===== src/rtl/bf_path_walker_if.sv =====
// Stream and RAM-port bundle for bf_path_walker.
// master: the walker itself; slave: the surrounding system (RAM, VGA stage, control).
interface bf_path_walker_if #(
  parameter int unsigned NODE_W = 5
);
  logic              start;
  logic [NODE_W-1:0] src_node;
  logic [NODE_W-1:0] dst_node;
  logic [NODE_W-1:0] pred_raddr;
  logic [NODE_W:0]   pred_rdata;
  logic              busy;
  logic              done;
  logic              unreachable;
  logic              loop_err;
  logic [NODE_W-1:0] path_node;
  logic              path_valid;
  logic              path_ready;
  logic              path_last;
  logic [NODE_W:0]   path_len;

  modport master (
    input  start, src_node, dst_node, pred_rdata, path_ready,
    output pred_raddr, busy, done, unreachable, loop_err,
    output path_node, path_valid, path_last, path_len
  );

  modport slave (
    output start, src_node, dst_node, pred_rdata, path_ready,
    input  pred_raddr, busy, done, unreachable, loop_err,
    input  path_node, path_valid, path_last, path_len
  );
endinterface


===== src/rtl/bf_path_walker.sv =====
// Walks Bellman-Ford predecessor links from dst back to src, stacks the nodes and
// replays them source-first over a valid/ready stream.
// Optional macro PATHW_LOOP_GUARD_EN: abort with loop_err when the chain exceeds NUM_NODES.
module bf_path_walker #(
  parameter int unsigned NODE_W    = 5,
  parameter int unsigned NUM_NODES = 32
) (
  input  logic             clk,
  input  logic             rst,
  bf_path_walker_if.master bus
);
  typedef logic [NODE_W-1:0] node_t;
  typedef logic [NODE_W:0]   cnt_t;

  localparam cnt_t Full = cnt_t'(NUM_NODES);

  typedef enum logic [2:0] {StIdle, StWalk, StFetch, StEmit, StFin} state_e;

  state_e state_q, state_d;
  node_t  stack_q [NUM_NODES];
  node_t  stack_d [NUM_NODES];
  cnt_t   depth_q, depth_d;
  node_t  cur_q, cur_d;
  node_t  src_q, src_d;
  node_t  raddr_q, raddr_d;
  cnt_t   len_q, len_d;
  logic   unreach_q, unreach_d;
`ifdef PATHW_LOOP_GUARD_EN
  logic   loop_q, loop_d;
`endif

  node_t wr_idx;
  node_t top_idx;

  // Full stack keeps overwriting its top slot instead of running off the end
  assign wr_idx  = (depth_q < Full) ? node_t'(depth_q) : node_t'(NUM_NODES - 1);
  assign top_idx = node_t'(depth_q - cnt_t'(1));

  // Next-state, stack and flag updates
  always_comb begin
    state_d   = state_q;
    stack_d   = stack_q;
    depth_d   = depth_q;
    cur_d     = cur_q;
    src_d     = src_q;
    raddr_d   = raddr_q;
    len_d     = len_q;
    unreach_d = unreach_q;
`ifdef PATHW_LOOP_GUARD_EN
    loop_d    = loop_q;
`endif
    unique case (state_q)
      StIdle: begin
        if (bus.start) begin
          src_d     = bus.src_node;
          cur_d     = bus.dst_node;
          depth_d   = '0;
          len_d     = '0;
          unreach_d = 1'b0;
`ifdef PATHW_LOOP_GUARD_EN
          loop_d    = 1'b0;
`endif
          state_d   = StWalk;
        end
      end
      StWalk: begin
        if (cur_q == src_q) begin
          stack_d[wr_idx] = cur_q;
          depth_d = (depth_q == Full) ? Full : depth_q + cnt_t'(1);
          len_d   = (depth_q == Full) ? Full : depth_q + cnt_t'(1);
          state_d = StEmit;
`ifdef PATHW_LOOP_GUARD_EN
        end else if (depth_q == Full) begin
          loop_d  = 1'b1;
          state_d = StFin;
`endif
        end else begin
          stack_d[wr_idx] = cur_q;
          depth_d = (depth_q == Full) ? Full : depth_q + cnt_t'(1);
          raddr_d = cur_q;
          state_d = StFetch;
        end
      end
      StFetch: begin
        if (!bus.pred_rdata[NODE_W]) begin
          unreach_d = 1'b1;
          state_d   = StFin;
        end else begin
          cur_d   = bus.pred_rdata[NODE_W-1:0];
          state_d = StWalk;
        end
      end
      StEmit: begin
        if (bus.path_ready) begin
          depth_d = depth_q - cnt_t'(1);
          if (depth_q == cnt_t'(1)) state_d = StFin;
        end
      end
      StFin:   state_d = StIdle;
      default: state_d = StIdle;
    endcase
  end

  // State and datapath registers
  always_ff @(posedge clk or posedge rst) begin
    if (rst) begin
      state_q   <= StIdle;
      for (int i = 0; i < NUM_NODES; i++) stack_q[i] <= '0;
      depth_q   <= '0;
      cur_q     <= '0;
      src_q     <= '0;
      raddr_q   <= '0;
      len_q     <= '0;
      unreach_q <= 1'b0;
`ifdef PATHW_LOOP_GUARD_EN
      loop_q    <= 1'b0;
`endif
    end else begin
      state_q   <= state_d;
      stack_q   <= stack_d;
      depth_q   <= depth_d;
      cur_q     <= cur_d;
      src_q     <= src_d;
      raddr_q   <= raddr_d;
      len_q     <= len_d;
      unreach_q <= unreach_d;
`ifdef PATHW_LOOP_GUARD_EN
      loop_q    <= loop_d;
`endif
    end
  end

  // The RAM address follows cur only on a fetching WALK and otherwise holds
  assign bus.pred_raddr  = raddr_d;
  assign bus.busy        = (state_q == StWalk) || (state_q == StFetch) || (state_q == StEmit);
  assign bus.done        = (state_q == StFin);
  assign bus.unreachable = unreach_q;
`ifdef PATHW_LOOP_GUARD_EN
  assign bus.loop_err    = loop_q;
`else
  assign bus.loop_err    = 1'b0;
`endif
  assign bus.path_valid  = (state_q == StEmit);
  assign bus.path_node   = (state_q == StEmit) ? stack_q[top_idx] : '0;
  assign bus.path_last   = (state_q == StEmit) && (depth_q == cnt_t'(1));
  assign bus.path_len    = len_q;
endmodule


===== src/flat_wrapper.sv =====
// flat-port wrapper written by rule: the top's interface ports become plain ports
module bf_path_walker_flat 
#(
  parameter int unsigned NODE_W    = 5,
  parameter int unsigned NUM_NODES = 32
)
  (clk, rst, bus_start, bus_src_node, bus_dst_node, bus_pred_rdata, bus_path_ready, bus_pred_raddr, bus_busy, bus_done, bus_unreachable, bus_loop_err, bus_path_node, bus_path_valid, bus_path_last, bus_path_len);
  bf_path_walker_if #(.NODE_W(NODE_W)) bus_i ();
  input  logic clk;
  input  logic rst;
  input wire logic [$bits(bus_i.start)-1:0] bus_start;
  input wire logic [$bits(bus_i.src_node)-1:0] bus_src_node;
  input wire logic [$bits(bus_i.dst_node)-1:0] bus_dst_node;
  input wire logic [$bits(bus_i.pred_rdata)-1:0] bus_pred_rdata;
  input wire logic [$bits(bus_i.path_ready)-1:0] bus_path_ready;
  output wire logic [$bits(bus_i.pred_raddr)-1:0] bus_pred_raddr;
  output wire logic [$bits(bus_i.busy)-1:0] bus_busy;
  output wire logic [$bits(bus_i.done)-1:0] bus_done;
  output wire logic [$bits(bus_i.unreachable)-1:0] bus_unreachable;
  output wire logic [$bits(bus_i.loop_err)-1:0] bus_loop_err;
  output wire logic [$bits(bus_i.path_node)-1:0] bus_path_node;
  output wire logic [$bits(bus_i.path_valid)-1:0] bus_path_valid;
  output wire logic [$bits(bus_i.path_last)-1:0] bus_path_last;
  output wire logic [$bits(bus_i.path_len)-1:0] bus_path_len;
  assign bus_i.start = bus_start;
  assign bus_i.src_node = bus_src_node;
  assign bus_i.dst_node = bus_dst_node;
  assign bus_i.pred_rdata = bus_pred_rdata;
  assign bus_i.path_ready = bus_path_ready;
  assign bus_pred_raddr = bus_i.pred_raddr;
  assign bus_busy = bus_i.busy;
  assign bus_done = bus_i.done;
  assign bus_unreachable = bus_i.unreachable;
  assign bus_loop_err = bus_i.loop_err;
  assign bus_path_node = bus_i.path_node;
  assign bus_path_valid = bus_i.path_valid;
  assign bus_path_last = bus_i.path_last;
  assign bus_path_len = bus_i.path_len;
  bf_path_walker #(.NODE_W(NODE_W), .NUM_NODES(NUM_NODES)) u_core (.clk(clk), .rst(rst), .bus(bus_i));
endmodule

===== config.mk =====
export PLATFORM = ihp-sg13g2
export DESIGN_NAME = bf_path_walker_flat
export DESIGN_NICKNAME = d
export VERILOG_FILES = /design/src/rtl/bf_path_walker_if.sv /design/src/rtl/bf_path_walker.sv /design/src/flat_wrapper.sv
export SDC_FILE = /design/constraint.sdc
export NUM_CORES = 1
export LEC_CHECK = 0
export ABC_AREA = 1
export BUFFER_PORTS_ARGS = -buffer_cell sg13g2_buf_2
export CELL_PAD_IN_SITES_DETAIL_PLACEMENT = 1
export CELL_PAD_IN_SITES_GLOBAL_PLACEMENT = 2
export CORE_UTILIZATION = 43
export DETAILED_ROUTE_END_ITERATION = 7
export PLACE_DENSITY = 0.83
export SYNTH_ARGS = -nofsm -noshare
export SYNTH_HDL_FRONTEND = slang
export SYNTH_SLANG_ARGS = --single-unit

===== constraint.sdc =====
create_clock -name clk -period 6.1 [get_ports clk]
set_clock_uncertainty 0.2 [all_clocks]
set_input_delay 0.61 -clock clk [delete_from_list [all_inputs] [get_ports clk]]
set_output_delay 0.61 -clock clk [all_outputs]
set_load 0.02 [all_outputs]

==> run metrics, run 1 <==
Place WS=~3500 ps; Routability Congestion=0.446; CTS tree=done; Cell variety after synth=28; commonest non-fill, non-tap cell in the layout=nand2_1; DIE AREA=roughly 56000 um^2; Post-Syn Area=17500 um^2; htree depth=5; Post-Syn Instances=1190; vias in the first global route=8871; clock-pin slew on the worst setup and hold paths=30 ps; Clk Latency, worst-skew pair=390 ps; most frequent cells in the layout=nand2_1, dfrbpq_1, o21ai_1; Seq cells post-synth=191; core area=between 40000 and 50000 um^2; Total Routing Usage GR=0.0966; largest net degree at the start of global routing=17; fin crit share=0.479; Clock Sinks=191; max-cap violation count=0; failing checks=max-fanout violations; # diodes=0; initial antenna violation count=0; Residual DRC=0; Routed WL=between 40000 and 50000 um; Tmin final=2920 ps; io pins=42; WS Path Type=reg2out; register area share after synthesis=0.534; number of setup buffers added after CTS=0; Root Driver=buf_8; final setup margin=3180 ps; Max Slew Vio Count=0; # nets final=1343; vias post-DR=8248; IO Port Bufs=40; RSZ-0062 raised after global routing=false; CP Capture Type=output pin; # setup viols final=0; drt pass-1 iters=4; Setup TNS Final=0 ps; fmax=342 MHz; max-fanout violation count=1; fraction of layout cells with a size suffix above 1=0.0787; status=complete, but fails checks; Die H=237 um; Vias/cell=6.24; worst slew pin tran=between 700 and 800 ps; DR iter-0 viols=around 350; Net Count, Synth=between 1000 and 1500; deepest clock path buffer count=3; CP Data Arrival Time=2110 ps; Peak VDD IR=0.00668 V; final hold violations=0; pwr dens=260 nW/um^2; CP startpoint kind=register; HPWL Detailed=30400 um; hold_buf cts=0; mean routed wirelength per cell=30.6 um; post_cts resized=0; Routed Antenna Nets=0; P&R area growth vs syn=11.5%; Primary FF master, synth=dfrbpq_1; Congestion Overflow GR=0; Hold WS=84.4 ps; Yosys warning total=1; Syn Area/Cell=14.7 um^2; Leakage=1280 nW; chip width=237 um; worst min path class=reg2reg; row count=53; worst-path fanout max=8; first-pass GRT wire length=62200 um; Data required, critical path=5290 ps; Slew HR=0.692; TritonCTS Buffers=slightly below 50; starting density of the core=0.434; Tap Cells=0
[power breakdown]
group	internal, W	switching (W)	total, W
sequential	0.00233	0.000168	0.00250
clock	0.000780	0.000406	0.00119
combinational	0.000450	0.000952	0.00140
total	0.00356	0.00153	0.00509
[synth_stat cells, types with 14 or more instances]
cell / n / share of area
nor2b_1: 33 / 0.017
a21oi_1: 49 / 0.025
nand2_1: 436 / 0.18
nor2_1: 56 / 0.023
buf_1: 36 / 0.015
dfrbpq_1: 191 / 0.53
buf_2: 38 / 0.020
nand3_1: 39 / 0.020
nand3b_1: 14 / 0.010
nand2b_1: 18 / 0.0093
inv_1: 44 / 0.014
o21ai_1: 178 / 0.092
[flip-flops by register name (all words and copies together), names as in the netlist]
name	cells
u_core.state_q	3
u_core.bus.path_len	6
u_core.depth_q	6
u_core.cur_q	5
u_core.stack_q	160
u_core.raddr_q	5
u_core.bus.unreachable	1
u_core.src_q	5
[kinds of logic after synthesis]
| family | synth area share |
|---|---|
| compound gates | 0.121 |
| mux | 0.00414 |
| other cells | 0.000414 |
| xor+xnor | 0.00579 |
| buf+inv | 0.0615 |
| flops | 0.534 |
| simple gates | 0.274 |
[cell type report]
type                       instances  area (um^2)
inverter                          50          283
clock inverter                     1         5.44
fill                            2799        20800
sequential                       191         9360
multi-input combinational        861         7100
tie                                1         7.26
clock buffer                      49         1500
timing repair buffer             169         1300
[routing by layer]
layer / wire length [um] / up-vias / track usage
Metal4: 807 / 0 / 0.000930
Metal2: 20600 / 3909 / 0.224
Metal5: 0 / - / 0
Metal3: 19100 / 99 / 0.166
Metal1: - / 4240 / -
[stage by stage]
stage | area (um^2) | utilization | power [W] | cells
after CTS | 19600 | 0.484 | 0.00511 | 1322
after global placement | 18000 | 0.447 | 0.00388 | 1272
after global routing | 19600 | 0.484 | 0.00536 | 1322
after detailed placement | 18000 | 0.447 | 0.00391 | 1272
final | 19600 | 0.484 | 0.00509 | 1322
after floorplan | 17500 | - | 0.00342 | 1190
[critical path, stage by stage (launching register included)]
cell and delay (ps):
dfrbpq_1 220, inv_1 180, buf_1 240, nand3_1 280, nor2b_2 190, inv_2 40, buf_1 160, nand3_1 140
nand2_1 50, nand2_1 50, nand2_1 70, buf_2 110
[path summary, 6_finish.rpt]
check,start,to,slack [ps],cells after the start
max reg2reg,u_core.state_q[2],u_core.stack_q[57],3580,8
max,u_core.depth_q[2],bus_path_node[0],3180,11
min in group asynchronous,rst,u_core.stack_q[55],400,2
max in group asynchronous,rst,u_core.stack_q[145],3930,8
min reg2reg,u_core.stack_q[31],u_core.stack_q[31],80,2
min,u_core.stack_q[31],u_core.stack_q[31],80,2
(Power assumes the default switching activity.)
==> inputs of run 2 (changes only) <==
Settings changed: CORE_UTILIZATION 43 to 36, PLACE_DENSITY 0.83 to 0.73.
Clock period 6.1 ns to 2.35 ns, I/O delays scaled along.
==> run 2 against run 1 <==
Effect of this change: the run still ends with max-fanout violations unresolved; sequential share of layout area is 1.5 points lower; clock power grew to 2.6 times the previous value; critical path type unchanged; worst setup slack worse by 3000 ps; combinational power grew to 2.8 times the previous value; critical path depth is 1 higher; die area is 16% higher; first-iteration DRC count is 13% lower; hold slack better by 1.5 ps.
==> run metrics, run 2 (same netlist as run 1, synthesis figures left out) <==
most frequent cells in the layout=nand2_1, dfrbpq_1, o21ai_1; IO Port Bufs=40; WS Path Type=reg2out; # nets final=about 1400; CP Data Arrival Time=1780 ps; fin crit share=0.944; Routed Antenna Nets=0; Fillers=3423; Max Slew Vio Count=0; slowest CP cell=dfrbpq_2; final setup margin=about 130 ps; max reg flops=160; fmax=451 MHz; P&R area growth vs syn=15.1%; chip width=256 um; worst-path fanout max=8; fraction of layout cells with a size suffix above 1=0.103; most flop-heavy register=u_core.stack_q; Leakage=1740 nW; TritonCTS Buffers=49; Tmin final=2220 ps; CP startpoint kind=register; core area=around 48000 um^2; clock-pin slew on the worst setup and hold paths=30 ps; Placed Instances=between 1000 and 1500; RSZ-0062 raised after global routing=true; pwr dens=approximately 670 nW/um^2; # diodes=0; # setup viols final=0; Clk Latency, worst-skew pair=roughly 380 ps; CTS tree=done; Die H=256 um; Slew HR=0.802; final hold violations=0; Metal3 wire len=19600 um; Clock Sinks=approximately 190; Vias/cell=6.16; worst min path class=reg2reg; max-cap violation count=0; status=complete, but fails checks; mean routed wirelength per cell=just over 30 um; Crit path buffers/inverters=4; htree depth=5; max-fanout violation count=1; Hold Startpoint=u_core.bus.path_len[5]; Tap Cells=0; Finished Layout Cells=1370; HPWL Detailed=31600 um; r2r startpoint=u_core.depth_q[0]; register area=9360 um^2; commonest non-fill, non-tap cell in the layout=nand2_1; Routability Congestion=roughly 0.44; vias in the first global route=roughly 9000; deepest clock path buffer count=3; first-pass GRT wire length=64300 um; critical path's top delay family=simple AND/OR/NAND/NOR gates; drt pass-1 iters=4; Data required, critical path=around 1900 ps; Slowest Stage Delay on Critical Path=230 ps; Total Routing Usage GR=0.0858; io pins=42; largest net degree at the start of global routing=17; Congestion Overflow GR=0; area of the multi-input gates=7110 um^2; wire length on Metal2=21900 um; Root Driver=buf_8; vias post-DR=8444; CP Capture Type=output pin; Peak VDD IR=0.0205 V; row count=58; crit-path cells=nor2_2 -> inv_2 -> nor2_2 -> nor2_1 -> nor2b_2 -> inv_2 -> buf_1 -> nand3_1 -> nand2_1 -> nand2_1 -> nand2_1 -> buf_2; Place WS=approximately 220 ps; Routed WL=42200 um; initial antenna violation count=0; Residual DRC=0; Crit. Startpoint=u_core.depth_q[0]; Top cell by count, worst path=nand2_1; DIE AREA=65400 um^2; starting density of the core=0.363; DR iter-0 viols=302; failing checks=max-fanout violations; WL Metal4=653 um; worst slew pin tran=497 ps
run 2: metrics by stage:
stage               utilization  area (um^2)  TNS (ps)  hold slack, ps  total power [W]
global route              0.418        20200     -21.1            94.6           0.0142
CTS                       0.417        20100         0            90.1           0.0135
global placement          0.378        18300         0            75.9           0.0102
finish                    0.418        20200         0            85.9           0.0135
floorplan                     -        17500         0            65.4          0.00886
detailed placement        0.378        18300         0            80.6           0.0103
run 2: power breakdown:
group / switching [W] / total [W] / internal, W
logic: 0.00257 / 0.00391 / 0.00134
clock network: 0.00104 / 0.00307 / 0.00202
registers: 0.000425 / 0.00648 / 0.00605
total: 0.00404 / 0.0135 / 0.00941
run 2: worst reg2reg max path, stage by stage (launching register included):
cell,delay [ps]
dfrbpq_2,240
inv_1,60
nor3_1,160
nor2b_1,460
nand2_1,400
buf_1,180
o21ai_1,90
run 2: what timing repair did:
| item | in CTS | in global routing |
|---|---|---|
| gates resized for setup | 17 | 14 |
| setup buffers | 4 | 2 |
| endpoints found under the hold margin | 14 | 0 |
| pin swaps | 2 | 0 |
| setup endpoints to repair | 5 | 5 |
| hold buffers | 18 | 0 |
run 2: path summary, 6_finish.rpt:
path	end	slack, ps	cells past startpoint
min reg2reg	u_core.bus.path_len[5]	90	2
max reg2reg	u_core.stack_q[150]	420	6
min	u_core.bus.path_len[5]	90	2
max	bus_path_node[4]	130	12
max in group asynchronous	u_core.stack_q[36]	1260	5
min in group asynchronous	u_core.stack_q[42]	160	3
run 2: area by class of cell:
cell class	count	area share
multi-input cells	861	0.352
tie cells	1	0.000360
flip-flops and latches	191	0.464
repair buffers	217	0.0944
clock buffers	49	0.0745
inverters	50	0.0143
clock inverters	1	0.000270
run 2: per-layer routing:
layer   vias to the layer above  GRT usage  part of all wire
Metal2                     4034      0.203              0.52
Metal5                        -          0                 0
Metal1                     4324          -                 -
Metal3                       86      0.146              0.46
Metal4                        0          0             0.015
==> inputs of run 3 (changes only) <==
Settings changed: CELL_PAD_IN_SITES_DETAIL_PLACEMENT 1 to default, CELL_PAD_IN_SITES_GLOBAL_PLACEMENT 2 to default, CORE_UTILIZATION 36 to 55, PLACE_DENSITY 0.73 to 0.74.
==> run 3 against run 2 <==
Effect of this change: the flow still finishes with violations (max-fanout violations); register-to-register slack improved by 60 ps; worst setup slack got worse by 14 ps; final area decreased by 0.49%; fmax decreased by 0.64%; critical endpoint unchanged; highest routed layer is now Metal5.
==> run metrics, run 3 (same netlist as run 1, synthesis figures left out) <==
register area=just over 9000 um^2; first-pass GRT wire length=57500 um; slowest CP cell=dfrbpq_1; Clock Power Share=0.230; # setup viols final=0; switching pwr=0.00391 W; io pins=42; RSZ-0062 raised after global routing=false; Top cell by count, worst path=nand2_1; final hold violations=0; worst slew pin tran=509 ps; deepest clock path buffer count=3; mean routed wirelength per cell=27.2 um; fraction of layout cells with a size suffix above 1=0.0954; WS Path Type=reg2out; P&R area growth vs syn=14.5%; sw frac=0.295; drt pass-1 iters=5; Congestion Overflow GR=0; CP Capture Type=output pin; fin crit share=0.950; Tap Cells=0; number of setup buffers added after CTS=0; most frequent cells in the layout=nand2_1, dfrbpq_1, o21ai_1; clock-pin slew on the worst setup and hold paths=30 ps; Setup TNS Final=0 ps; row count=46; max reg flops=160; worst hold endpoint=u_core.stack_q[141]; WHS Path Cells=2; area of the multi-input gates=7100 um^2; crit-path cells=buf_2 -> nand2_1 -> buf_2 -> buf_1 -> a21oi_1 -> nand2_1 -> nand3_1 -> nand2_1 -> nand2_1 -> nand2_1 -> buf_2; Routability Congestion=0.509; commonest non-fill, non-tap cell in the layout=nand2_1; DIE AREA=~46000 um^2; IO Port Bufs=40; Fillers=about 1500; Total Routing Usage GR=0.109; fmax=448 MHz; Vias/cell=6.37; Hold Startpoint=u_core.stack_q[141]; Peak VDD IR=0.0188 V; largest net degree at the start of global routing=17; Routed WL=37100 um; CP Data Arrival Time=1800 ps; status=complete, but fails checks; CTS tree=done; Reg2Reg Setup Slack=480 ps; Residual DRC=0; starting density of the core=0.566; Die H=~210 um; # diodes=0; pwr dens=660 nW/um^2; Root Driver=buf_8; failing checks=max-fanout violations; r2r endpoint=u_core.bus.path_len[5]; Data required, critical path=roughly 1900 ps; Tmin final=2230 ps; most flop-heavy register=u_core.stack_q; critical path's top delay family=buffers and inverters; combinational share of power=0.279; reg2reg path depth=8; worst min path class=reg2reg; vias in the first global route=8585; core area=31000 um^2; Routed Antenna Nets=0; DR iter-0 viols=535; Slowest Stage Delay on Critical Path=210 ps; vias post-DR=8676; max-fanout violation count=1; HPWL Detailed=~28000 um; initial antenna violation count=0; dpl cell area=18200 um^2; htree depth=5; Crit path buffers/inverters=4; final instance area=20100 um^2; CP startpoint kind=register; r2r startpoint=u_core.depth_q[0]; Clock Sinks=about 190; chip width=214 um; TritonCTS Buffers=49; max-cap violation count=0; Seq pwr share=0.491; Leakage=803 nW; Max Slew Vio Count=0; Clk Latency, worst-skew pair=380 ps; # nets final=approximately 1400; Pint=0.00934 W; Slew HR=0.797; worst-path fanout max=8
==> run 3: cell types whose count changed in the layout (fill, tap and decap cells not counted), sizes merged <==
cell,previous run,this run
buf,248,239
dlygate4sd3,18,19
==> run 3: worst min-delay path: cells and delay by family, from the launching register on <==
family	cells	cell delay, ps
simple gates	1	40
compound gates	1	40
flops	1	170
==> run 3: how the worst max path moves through the flow <==
stage / startpoint / depth (start not counted) / endpoint / slack (ps)
floorplan: rst / 1 / u_core.bus.path_len[0] / 60
global placement: u_core.depth_q[0] / 12 / bus_path_node[3] / 470
detailed placement: u_core.depth_q[1] / 6 / u_core.stack_q[66] / 440
global route: u_core.depth_q[0] / 14 / bus_path_node[2] / 2
finish: u_core.depth_q[0] / 11 / bus_path_node[4] / 120
CTS: u_core.depth_q[0] / 12 / bus_path_node[3] / 30
==> run 3: timing repair <==
| action | in CTS | in global routing |
|---|---|---|
| hold buffers | 19 | 0 |
| resized for setup | 0 | 16 |
| hold endpoints to repair | 15 | 0 |
| endpoints found under the setup margin | 0 | 5 |
==> run 3: metrics by stage <==
step | hold slack (ps) | cells | setup WS [ps] | power (W) | util
floorplan | 65.4 | 1190 | 60.8 | 0.00886 | -
global placement | 75.5 | 1293 | 466 | 0.0100 | 0.589
detailed placement | 80.5 | 1293 | 436 | 0.0101 | 0.589
CTS | 87.9 | 1362 | 28.1 | 0.0132 | 0.647
global route | 101 | 1362 | 1.97 | 0.0139 | 0.648
finish | 86.3 | 1362 | 117 | 0.0133 | 0.648
==> run 3: power groups by stage <==
stage	Combinational (W)	Sequential [W]	Clock, W
2_1_floorplan	0.00247	0.00639	0
3_3_place_gp	0.00348	0.00652	0
3_5_place_dp	0.00355	0.00654	0
4_1_cts	0.00363	0.00650	0.00305
5_1_grt	0.00409	0.00659	0.00319
6_report	0.00370	0.00651	0.00305
==> run 3: cell type report <==
type                    count  share of cell area
flip-flops and latches    191               0.466
tie cells                   1            0.000361
multi-input cells         861               0.354
clock buffers              49              0.0749
inverters                  50              0.0145
clock inverters             1            0.000271
repair buffers            209              0.0902
==> run 3: per-layer routing <==
layer / track usage / vias up / routed length (um) / share of wire
Metal5: 0 / - / 80 / 0.0022
Metal3: 0.178 / 277 / 16900 / 0.45
Metal4: 0.00271 / 5 / 1780 / 0.048
Metal1: - / 4319 / - / -
Metal2: 0.264 / 4075 / 18400 / 0.49
